`config.mk`:
```
export PLATFORM = ihp-sg13g2
export DESIGN_NAME = mul_div_unit_flat
export DESIGN_NICKNAME = d
export VERILOG_FILES = /design/src/rtl/md_pkg.sv /design/src/rtl/mul_div_unit_if.sv /design/src/rtl/mul_div_unit_div_radix2_core.sv /design/src/rtl/mul_div_unit.sv /design/src/flat_wrapper.sv
export SDC_FILE = /design/constraint.sdc
export NUM_CORES = 2
export LEC_CHECK = 0
export BUFFER_PORTS_ARGS = -buffer_cell sg13g2_buf_4
export CAP_MARGIN = 0
export CORE_UTILIZATION = 29
export DETAILED_ROUTE_END_ITERATION = 12
export SYNTH_ARGS = -nofsm -noshare
export SYNTH_HDL_FRONTEND = slang
export SYNTH_HIERARCHICAL = 1
export SYNTH_SLANG_ARGS = --single-unit
```
`constraint.sdc`:
```
create_clock -name clk -period 6.9 [get_ports clk]
set_input_delay 0.345 -clock clk [delete_from_list [all_inputs] [get_ports clk]]
set_output_delay 0.345 -clock clk [all_outputs]
set_load 0.005 [all_outputs]
```
`src/rtl/md_pkg.sv`:
```
// Shared types and constants for the multiply/divide engine.
// Contents: FSM state encoding, op-select constants, and a
// constant-evaluable log2 helper used to size the step counter.
package md_pkg;

    typedef enum logic [2:0] {
        MD_IDLE     = 3'd0,
        MD_MUL      = 3'd1,
        MD_DIV_PREP = 3'd2,
        MD_DIV_ITER = 3'd3,
        MD_DIV_FIX  = 3'd4,
        MD_DONE     = 3'd5
    } md_state_t;

    localparam logic MD_OP_MUL = 1'b1;
    localparam logic MD_OP_DIV = 1'b0;

    // Smallest r with 2**r >= v.
    function automatic int clog2(input int v);
        int r;
        r = 0;
        for (int i = 0; i < 31; i++) begin
            if ((1 << i) < v) r = i + 1;
        end
        return r;
    endfunction

endpackage

```
`src/rtl/mul_div_unit_if.sv`:
```
// E-stage <-> multiply/divide engine connection.
// master: E-stage side (drives request, cancel, hold; reads stall/result).
// slave : engine side.
interface mul_div_unit_if #(parameter int WIDTH = 32);
    logic             start;
    logic             op_mul;
    logic             op_signed;
    logic [WIDTH-1:0] a;
    logic [WIDTH-1:0] b;
    logic             cancel;
    logic             hold;
    logic             stall;
    logic             done;
    logic [WIDTH-1:0] hi;
    logic [WIDTH-1:0] lo;
    logic             div_by_zero;

    modport master (
        output start, op_mul, op_signed, a, b, cancel, hold,
        input  stall, done, hi, lo, div_by_zero
    );

    modport slave (
        input  start, op_mul, op_signed, a, b, cancel, hold,
        output stall, done, hi, lo, div_by_zero
    );
endinterface

```
`src/rtl/mul_div_unit_div_radix2_core.sv`:
```
// Radix-2 restoring divider datapath (unsigned magnitudes only).
// Ports:
//   clk, rst          clock, synchronous active-high reset
//   load              capture dividend/divisor, clear partial remainder
//   step              retire one quotient bit (MSB first)
//   dividend, divisor unsigned operands
//   quotient, remainder results, valid after WIDTH steps
module div_radix2_core #(
    parameter int WIDTH = 32
) (
    input  logic             clk,
    input  logic             rst,
    input  logic             load,
    input  logic             step,
    input  logic [WIDTH-1:0] dividend,
    input  logic [WIDTH-1:0] divisor,
    output logic [WIDTH-1:0] quotient,
    output logic [WIDTH-1:0] remainder
);
    logic [WIDTH-1:0] rem_q, rem_d;
    logic [WIDTH-1:0] quo_q, quo_d;
    logic [WIDTH-1:0] dvs_q, dvs_d;
    logic [WIDTH:0]   shifted;
    logic [WIDTH:0]   diff;

    always_comb begin
        // Quotient register doubles as the dividend shifter: its MSB
        // feeds the partial remainder while quotient bits enter at the LSB.
        shifted = {rem_q, quo_q[WIDTH-1]};
        diff    = shifted - {1'b0, dvs_q};
        rem_d   = rem_q;
        quo_d   = quo_q;
        dvs_d   = dvs_q;
        if (load) begin
            rem_d = '0;
            quo_d = dividend;
            dvs_d = divisor;
        end else if (step) begin
            // diff[WIDTH] is the borrow: set means the trial subtract failed.
            if (!diff[WIDTH]) begin
                rem_d = diff[WIDTH-1:0];
                quo_d = {quo_q[WIDTH-2:0], 1'b1};
            end else begin
                rem_d = shifted[WIDTH-1:0];
                quo_d = {quo_q[WIDTH-2:0], 1'b0};
            end
        end
    end

    always_ff @(posedge clk) begin
        if (rst) begin
            rem_q <= '0;
            quo_q <= '0;
            dvs_q <= '0;
        end else begin
            rem_q <= rem_d;
            quo_q <= quo_d;
            dvs_q <= dvs_d;
        end
    end

    assign quotient  = quo_q;
    assign remainder = rem_q;
endmodule

```
`src/rtl/mul_div_unit.sv`:
```
// Multi-cycle multiply/divide engine for the E stage; produces {hi, lo}.
// Ports:
//   clk, rst  clock, synchronous active-high reset
//   bus       mul_div_unit_if.slave: start/op_mul/op_signed/a/b request,
//             cancel (E flush), hold (other stall), stall/done/hi/lo/
//             div_by_zero result side.
// Multiply: product pipeline of MUL_LATENCY registers, done MUL_LATENCY
// cycles after accept. Divide: WIDTH+2 cycles, 2 cycles for b==0.
module mul_div_unit
    import md_pkg::*;
#(
    parameter int WIDTH          = 32,
    parameter int MUL_LATENCY    = 2,
    parameter int SIGNED_OVF_SAT = 1
) (
    input logic           clk,
    input logic           rst,
    mul_div_unit_if.slave bus
);
    localparam int CW = clog2((WIDTH > 4) ? WIDTH : 4);
    localparam logic [WIDTH-1:0] MIN_VAL = {1'b1, {(WIDTH-1){1'b0}}};

    md_state_t        state_q, state_d;
    logic [CW-1:0]    cnt_q, cnt_d;
    logic [WIDTH-1:0] a_q, a_d, b_q, b_d;
    logic [WIDTH-1:0] hi_q, hi_d, lo_q, lo_d;
    logic             op_mul_q, op_mul_d, op_signed_q, op_signed_d;
    logic             q_neg_q, q_neg_d, r_neg_q, r_neg_d;
    logic             dz_q, dz_d, div_by_zero_q, div_by_zero_d;
    logic             core_load, core_step;
    logic [WIDTH-1:0] a_abs, b_abs, quo, rem, q_fix, r_fix;

    logic [MUL_LATENCY-1:0][2*WIDTH-1:0] mp_q, mp_d;
    logic [WIDTH:0]                      ma, mb;
    logic signed [2*WIDTH-1:0]           ma_x, mb_x, mprod;

    // Product is formed from the live request operands so stage 0 holds
    // it right after the accept edge. The WIDTH+1 sign-extended operands
    // are widened to 2*WIDTH; the low 2*WIDTH product bits are unchanged.
    always_comb begin
        ma    = {bus.op_signed & bus.a[WIDTH-1], bus.a};
        mb    = {bus.op_signed & bus.b[WIDTH-1], bus.b};
        ma_x  = (2*WIDTH)'($signed(ma));
        mb_x  = (2*WIDTH)'($signed(mb));
        mprod = ma_x * mb_x;
        mp_d[0] = mprod;
        for (int k = 1; k < MUL_LATENCY; k++) mp_d[k] = mp_q[k-1];
    end

    div_radix2_core #(.WIDTH(WIDTH)) u_core (
        .clk       (clk),
        .rst       (rst),
        .load      (core_load),
        .step      (core_step),
        .dividend  (a_abs),
        .divisor   (b_abs),
        .quotient  (quo),
        .remainder (rem)
    );

    always_comb begin
        a_abs = (op_signed_q && a_q[WIDTH-1]) ? -a_q : a_q;
        b_abs = (op_signed_q && b_q[WIDTH-1]) ? -b_q : b_q;
        q_fix = q_neg_q ? -quo : quo;
        r_fix = r_neg_q ? -rem : rem;
    end

    always_comb begin
        state_d       = state_q;
        cnt_d         = cnt_q;
        a_d           = a_q;
        b_d           = b_q;
        op_mul_d      = op_mul_q;
        op_signed_d   = op_signed_q;
        q_neg_d       = q_neg_q;
        r_neg_d       = r_neg_q;
        dz_d          = dz_q;
        hi_d          = hi_q;
        lo_d          = lo_q;
        div_by_zero_d = div_by_zero_q;
        core_load     = 1'b0;
        core_step     = 1'b0;

        // Flush abandons the instruction; results from the prior op survive.
        if (bus.cancel) begin
            state_d = MD_IDLE;
        end else begin
            unique case (state_q)
                MD_IDLE: begin
                    if (bus.start) begin
                        a_d         = bus.a;
                        b_d         = bus.b;
                        op_mul_d    = bus.op_mul;
                        op_signed_d = bus.op_signed;
                        if (bus.op_mul == MD_OP_MUL) begin
                            state_d = MD_MUL;
                            cnt_d   = CW'(MUL_LATENCY - 1);
                        end else begin
                            state_d = MD_DIV_PREP;
                        end
                    end
                end
                MD_MUL: begin
                    if (cnt_q == '0) begin
                        hi_d          = mp_q[MUL_LATENCY-1][2*WIDTH-1:WIDTH];
                        lo_d          = mp_q[MUL_LATENCY-1][WIDTH-1:0];
                        div_by_zero_d = 1'b0;
                        state_d       = MD_DONE;
                    end else begin
                        cnt_d = cnt_q - CW'(1);
                    end
                end
                MD_DIV_PREP: begin
                    q_neg_d = op_signed_q & (a_q[WIDTH-1] ^ b_q[WIDTH-1]);
                    r_neg_d = op_signed_q & a_q[WIDTH-1];
                    dz_d    = (b_q == '0);
                    if (b_q == '0) begin
                        state_d = MD_DIV_FIX;
                    end else begin
                        core_load = 1'b1;
                        cnt_d     = CW'(WIDTH - 1);
                        state_d   = MD_DIV_ITER;
                    end
                end
                MD_DIV_ITER: begin
                    core_step = 1'b1;
                    if (cnt_q == '0) state_d = MD_DIV_FIX;
                    else             cnt_d   = cnt_q - CW'(1);
                end
                MD_DIV_FIX: begin
                    if (dz_q) begin
                        lo_d = '1;
                        hi_d = a_q;
                    end else if (SIGNED_OVF_SAT != 0 && op_signed_q &&
                                 a_q == MIN_VAL && b_q == '1) begin
                        lo_d = MIN_VAL;
                        hi_d = '0;
                    end else begin
                        lo_d = q_fix;
                        hi_d = r_fix;
                    end
                    div_by_zero_d = dz_q && (op_mul_q == MD_OP_DIV);
                    state_d       = MD_DONE;
                end
                MD_DONE: begin
                    // Leaving DONE is the cycle E advances; a still-high
                    // start here belongs to the finished instruction.
                    if (!bus.hold) state_d = MD_IDLE;
                end
                default: state_d = MD_IDLE;
            endcase
        end
    end

    always_ff @(posedge clk) begin
        if (rst) begin
            state_q       <= MD_IDLE;
            cnt_q         <= '0;
            a_q           <= '0;
            b_q           <= '0;
            op_mul_q      <= 1'b0;
            op_signed_q   <= 1'b0;
            q_neg_q       <= 1'b0;
            r_neg_q       <= 1'b0;
            dz_q          <= 1'b0;
            hi_q          <= '0;
            lo_q          <= '0;
            div_by_zero_q <= 1'b0;
            mp_q          <= '0;
        end else begin
            state_q       <= state_d;
            cnt_q         <= cnt_d;
            a_q           <= a_d;
            b_q           <= b_d;
            op_mul_q      <= op_mul_d;
            op_signed_q   <= op_signed_d;
            q_neg_q       <= q_neg_d;
            r_neg_q       <= r_neg_d;
            dz_q          <= dz_d;
            hi_q          <= hi_d;
            lo_q          <= lo_d;
            div_by_zero_q <= div_by_zero_d;
            mp_q          <= mp_d;
        end
    end

    // Combinational so the pipeline freezes in the request cycle itself.
    assign bus.stall = ~bus.cancel &
                       (((state_q == MD_IDLE) & bus.start) |
                        (state_q == MD_MUL) | (state_q == MD_DIV_PREP) |
                        (state_q == MD_DIV_ITER) | (state_q == MD_DIV_FIX));
    assign bus.done        = (state_q == MD_DONE) & ~bus.cancel;
    assign bus.hi          = hi_q;
    assign bus.lo          = lo_q;
    assign bus.div_by_zero = div_by_zero_q;
endmodule

```
`src/flat_wrapper.sv`:
```
// flat-port wrapper written by rule: the top's interface ports become plain ports
module mul_div_unit_flat import md_pkg::*;
#(
    parameter int WIDTH          = 32,
    parameter int MUL_LATENCY    = 2,
    parameter int SIGNED_OVF_SAT = 1
)
  (clk, rst, bus_start, bus_op_mul, bus_op_signed, bus_a, bus_b, bus_cancel, bus_hold, bus_stall, bus_done, bus_hi, bus_lo, bus_div_by_zero);
  mul_div_unit_if #(.WIDTH(WIDTH)) bus_i ();
  input logic clk;
  input logic rst;
  input wire logic [$bits(bus_i.start)-1:0] bus_start;
  input wire logic [$bits(bus_i.op_mul)-1:0] bus_op_mul;
  input wire logic [$bits(bus_i.op_signed)-1:0] bus_op_signed;
  input wire logic [$bits(bus_i.a)-1:0] bus_a;
  input wire logic [$bits(bus_i.b)-1:0] bus_b;
  input wire logic [$bits(bus_i.cancel)-1:0] bus_cancel;
  input wire logic [$bits(bus_i.hold)-1:0] bus_hold;
  output wire logic [$bits(bus_i.stall)-1:0] bus_stall;
  output wire logic [$bits(bus_i.done)-1:0] bus_done;
  output wire logic [$bits(bus_i.hi)-1:0] bus_hi;
  output wire logic [$bits(bus_i.lo)-1:0] bus_lo;
  output wire logic [$bits(bus_i.div_by_zero)-1:0] bus_div_by_zero;
  assign bus_i.start = bus_start;
  assign bus_i.op_mul = bus_op_mul;
  assign bus_i.op_signed = bus_op_signed;
  assign bus_i.a = bus_a;
  assign bus_i.b = bus_b;
  assign bus_i.cancel = bus_cancel;
  assign bus_i.hold = bus_hold;
  assign bus_stall = bus_i.stall;
  assign bus_done = bus_i.done;
  assign bus_hi = bus_i.hi;
  assign bus_lo = bus_i.lo;
  assign bus_div_by_zero = bus_i.div_by_zero;
  mul_div_unit #(.WIDTH(WIDTH), .MUL_LATENCY(MUL_LATENCY), .SIGNED_OVF_SAT(SIGNED_OVF_SAT)) u_core (.clk(clk), .rst(rst), .bus(bus_i));
endmodule
```
* Word-level counts from Yosys, hierarchy flattened
Index checks and enable logic that the tools add are counted.
Cells by class: $add $sub $neg 6, multiply operators 1, equal/unequal tests 14, mux-type cells 35, bitwise gates (word level) 14, reductions and logical operators 19
Operator list (count):
- $mux 32 | 13
- $neg 32->32 | 4
- $pmux 32 s2 | 2
- $eq 32x32->1 const B | 2
- $mul 33x33->64 | 1
- $sub 33x32->33 | 1
- $logic_not 32->1 | 1
- $mux 5 | 4
- $pmux 3 s6 | 1
- $mux 3 | 5
- $pmux 5 s3 | 1
- $ne 2x2->1 const B | 5
- $and 1x1->1 | 7
- $mux 1 | 7
- $eq 3x2->1 const B | 2
- $eq 3x3->1 const B | 2
- $reduce_and 3->1 | 2
- $reduce_and 6->1 | 1
- $reduce_or 2->1 | 3
- $logic_and 1x1->1 | 5
- $logic_not 5->1 | 1
- $sub 5x1->5 const B | 1
- $ne 2x1->1 const B | 2
- $or 1x1->1 | 4
- other kinds (10) | 12
Storage, ports and cells: bits in registers 366, input port bits 71, logic and storage cells 106

* Depth between registers and ports, before layout
depth in word-level cells 7, depth in mapped cells 54

* Hierarchy
Netlist, hierarchy kept.
Modules (own cells, without submodules):
- mul_div_unit | instances 1, cells an instance 11222, area each 125453.1 um^2
- div_radix2_core | instances 1, cells an instance 805, area each 11238.2 um^2

* Worst setup path before layout
Ideal clock, no wire load.
path kind in2reg, start point input bus_a[2], end point register u_core.mp_q, in the netlist u_core/mp_d[126], setup time 0.125 ns, data arrival time 5.513 ns, slack 1.262 ns, stages 50, path through buf_4 -> buf_8 -> buf_8 -> buf_8 -> buf_4 -> xnor2_1 -> and4_1 -> buf_1 -> xor2_1 -> xnor2_1 -> xor2_1 -> xor2_1 -> buf_4 -> nor3_1 -> o21ai_1 -> and4_1 -> buf_1 -> xnor2_1 -> [14 not listed] -> o21ai_1 -> a22oi_1 -> o21ai_1 -> a21o_2 -> buf_8 -> a21oi_2 -> nor4_2 -> a21oi_2 -> o21ai_1 -> a21o_2 -> a21oi_2 -> o21ai_1 -> buf_4 -> nor4_1 -> nor4_2 -> a21oi_1 -> nor3_2 -> a21oi_2
Between the ends: word-level cells in the longest chain between the ends 1
Ends and longest elaborated chain:
- start, declared | line flat_wrapper.sv:15 | input wire logic [$bits(bus_i.a)-1:0] bus_a;
- $mul 33x33->64 | line mul_div_unit.sv:45 | mprod = ma_x * mb_x;
- end signal, assigned | line mul_div_unit.sv:183 | mp_q <= mp_d;
- end, declared | line mul_div_unit.sv:33 | logic [MUL_LATENCY-1:0][2*WIDTH-1:0] mp_q, mp_d;
No other way between the ends. A chain may end at the register's enable or synchronous reset.

* Final worst setup path
start point input bus_a[1], end point register u_core.mp_q, in the netlist u_core/mp_d[126]
Same word-level chain as after synthesis.

==> summary.md <==
| Metric | Value |
|---|---|
| Outcome | `finished, final reports clean` |
| Maxcap violations | `0` |
| Synth Flop Type | `dfrbpq_1` |
| Antenna violations before repair | `0` |
| Detailed Route WL | `between 300000 and 400000 µm` |
| N_diodes | `0` |
| WL Metal4 | `about 12000 µm` |
| Ports | `~140` |
| Layout cell share with drive strength beyond 1 | `0.0347` |
| Final Hold Fails | `0` |
| Largest cells by area after synthesis | `xnor2_1 (20%), dfrbpq_1 (13%), nand2_1 (11%)` |
| Tapcells | `0` |
| Crit path buf inv count | `8` |
| Finished Core Util | `0.292` |
| Die ar. | `between 500000 and 600000 µm²` |
| Seq/Total Area, Yosys | `0.131` |
| Syn_area_per_cell | `roughly 11 µm²` |
| Fill cell total of the finished layout | `32.7k` |
| Max-slew violation count | `0` |
| Post-route design area | `137000 µm²` |
| Clk pin slew, worst setup/hold paths | `0.03 ns` |
| Max Freq | `157 MHz` |
| Nets@finish | `12.3k` |
| Crit Path Category | `in -> reg` |
| Delay-heaviest family, CP | `compound AO/OA/AOI/OAI gates` |
| Reg area | `17900 µm²` |
| Gate Count Post-Synth | `12.0k` |
| Multi-input gate area | `102000 µm²` |
| Yosys warns | `5` |
| Worst relative slew slack | `0.791` |
| Crit-path most repeated cell | `o21ai_1` |
| Crit-path max FO | `8` |
| P&R area growth vs syn | `0.262%` |
| Global-route wire length before repair | `461000 µm` |
| Post-synth top cells | `nand2_1 (2090), xnor2_1 (1838), o21ai_1 (1191), buf_1 (929), a21oi_1 (902)` |
| Yosys top cell area share | `0.195` |
| Dpl cell area | `134000 µm²` |
| CP max stage delay | `0.25 ns` |
| Largest net degree at the start of global routing | `9` |
| Clock Latency Late Sink | `around 0.30 ns` |
| Minimum clock period | `approximately 6.4 ns` |
| GR Overflow Total | `0` |
| Core Area | `469000 µm²` |
| DRC | `0` |
| Clock buffer count from CTS | `56` |
| Worst Setup Start Kind | `primary input` |
| Flop2flop setup slack | `1.72 ns` |
| Worst EP required | `roughly 7.1 ns` |
| CTS root buf | `buf_16` |
| Most numerous cell in the Yosys netlist | `nand2_1` |
| CTS H-tree lvls | `3` |
| Max-fanout violation count | `0` |
| Post-route antenna net violation count | `0` |
| Tcrit/Tclk final | `0.925` |
| #FFs+latches synth | `366` |
| Post-DP HPWL | `265000 µm` |
| Endpoints failing setup | `0` |
| Hold WC Path Type | `in -> reg` |
| # hold bufs at CTS | `0` |
| Mapped Area | `137000 µm²` |
| CP arrival | `6.55 ns` |
| Multiplexer share of the synthesized area | `0.00361` |
| Compound-Gate Fraction of Synth Area | `0.190` |
| Die Y-Extent | `722 µm` |
| Crit-path slowest cell | `a221oi_1` |
| Iter 0 DRT Violations | `4048` |
| Worst Slack Setup Final | `0.516 ns` |
| Row count | `approximately 180` |
| Yosys top cell by area | `xnor2_1` |
| Routed Metal2 length | `about 140000 µm` |
| Largest family of logic cells by synthesized area | `simple AND/OR/NAND/NOR gates` |
| Via density | `6.05` |
| Simple-gate area share of the yosys netlist | `0.292` |
| TritonRoute pass-1 iters | `6` |
| Initial Utilization | `0.291` |
| Worst-margin pin slew | `0.523 ns` |
| Netlist cell types | `40` |
| Clock skew | `between 0.01 and 0.015 ns` |
| XOR/XNOR share of the synthesized area | `0.257` |
| CTS tree | `done` |
| Sink Count | `around 370` |
| Port Buffers | `approximately 140` |
| WL/cell | `25.0 µm` |
| Die W | `722 µm` |
| Worst setup EP type | `flop` |
| Via Count | `74.2k` |
| Number of global-route vias before repair | `just over 70k` |
| Pre-CTS setup slack | `-0.0144 ns` |
| Clock Tree Buf Depth | `3` |
| WL Metal3 | `151000 µm` |
| Gpl congestion | `0.495` |
| Setup TNS | `0 ns` |
| Gr usage total | `0.0724` |
## cells in the final DEF (no fill, tap or decap), drive strengths merged
| cell | synthesis | final |
|---|---|---|
| and4 | 32 | 32 |
| nor4 | 40 | 40 |
| dfrbpq | 366 | 366 |
| inv | 279 | 280 |
| nand3b | 27 | 27 |
| and3 | 57 | 57 |
| or4 | 9 | 9 |
| mux2 | 27 | 27 |
| xnor2 | 1838 | 1838 |
| nand2b | 260 | 260 |
| a221oi | 68 | 68 |
| or3 | 69 | 69 |
| tiehi | 2 | 366 |
| o21ai | 1191 | 1191 |
| nor3 | 190 | 190 |
| nand4 | 232 | 232 |
| a21oi | 919 | 919 |
| nand2 | 2093 | 2093 |
| buf | 1429 | 1290 |
| or2 | 243 | 243 |
| a22oi | 243 | 243 |
| a21o | 248 | 248 |
| nor2b | 222 | 222 |
| nor2 | 868 | 868 |
| nand3 | 222 | 222 |
| xor2 | 582 | 582 |
| and2 | 271 | 271 |
## metrics by stage
step	std cells	hold WS [ns]
global placement	12100	0.248
detailed placement	12100	0.248
global route	12300	0.151
finish	12300	0.227
floorplan	12400	0.246
CTS	12200	0.162
## sequential cells by signal, summed over array words and instances (netlist names)
| register | cells |
|---|---|
| u_core/dz_q | 1 |
| u_core/state_q | 3 |
| u_core/u_core/dvs_q | 32 |
| u_core/mp_q | 64 |
| u_core/mp_d | 64 |
| u_core/u_core/quotient | 32 |
| u_core/op_mul_q | 1 |
| u_core/cnt_q | 5 |
| u_core/op_signed_q | 1 |
| u_core/a_q | 32 |
| u_core/u_core/remainder | 32 |
| u_core/bus.lo | 32 |
| u_core/q_neg_q | 1 |
| u_core/r_neg_q | 1 |
| u_core/bus.hi | 32 |
| u_core/b_q | 32 |
| u_core/bus.div_by_zero | 1 |
## path summary, 6_finish.rpt
check | start | endpoint | depth (start not counted)
setup / recovery | bus_a[1] | u_core/mp_d[126] | 47
hold / removal | bus_cancel | u_core/state_q[0] | 2
setup reg to reg | u_core/a_q[0] | u_core/bus.lo[17] | 32
hold reg to reg | u_core/mp_d[100] | u_core/mp_q[100] | 1
## worst reg2reg max path: cells and delay by family, from the launching register on
family,cells,stage delay [ns]
buf+inv,6,1.14
compound gates,3,0.25
simple gates,23,3.44
flops,1,0.22
## per-layer routing
metal	global-route usage	vias up	share of wire
Metal5	0.000135	-	0.0013
Metal3	0.133	1670	0.49
Metal2	0.156	33100	0.47
Metal1	-	39300	-
Metal4	0.00165	29	0.040
## final cells by class
class                   instances  area share
clock inverters                 1   0.0000794
flip-flops and latches        366       0.131
clock buffers                  58      0.0192
tie cells                     366      0.0194
multi-input cells            9951       0.741
inverters                     279      0.0111
repair buffers               1232      0.0780
## timing repair
item                                    CTS  global route
setup buffers                             0            50
resized for setup                         0            11
endpoints found under the setup margin    0             6
## kinds of logic (layout without fill, tap and decap cells)
logic type                Yosys count  in the layout
and+or+nand+nor                  4835           4835
AOI/OAI and AO/OA                2669           2669
xor gates and xnor gates         2420           2420
buffers and inverters            1708           1570
DFF                               366            366
muxes                              27             27
other                               2            366
Power is not shown: default switching activity piles up to over one toggle a cycle in this logic, so the estimate is an artifact.
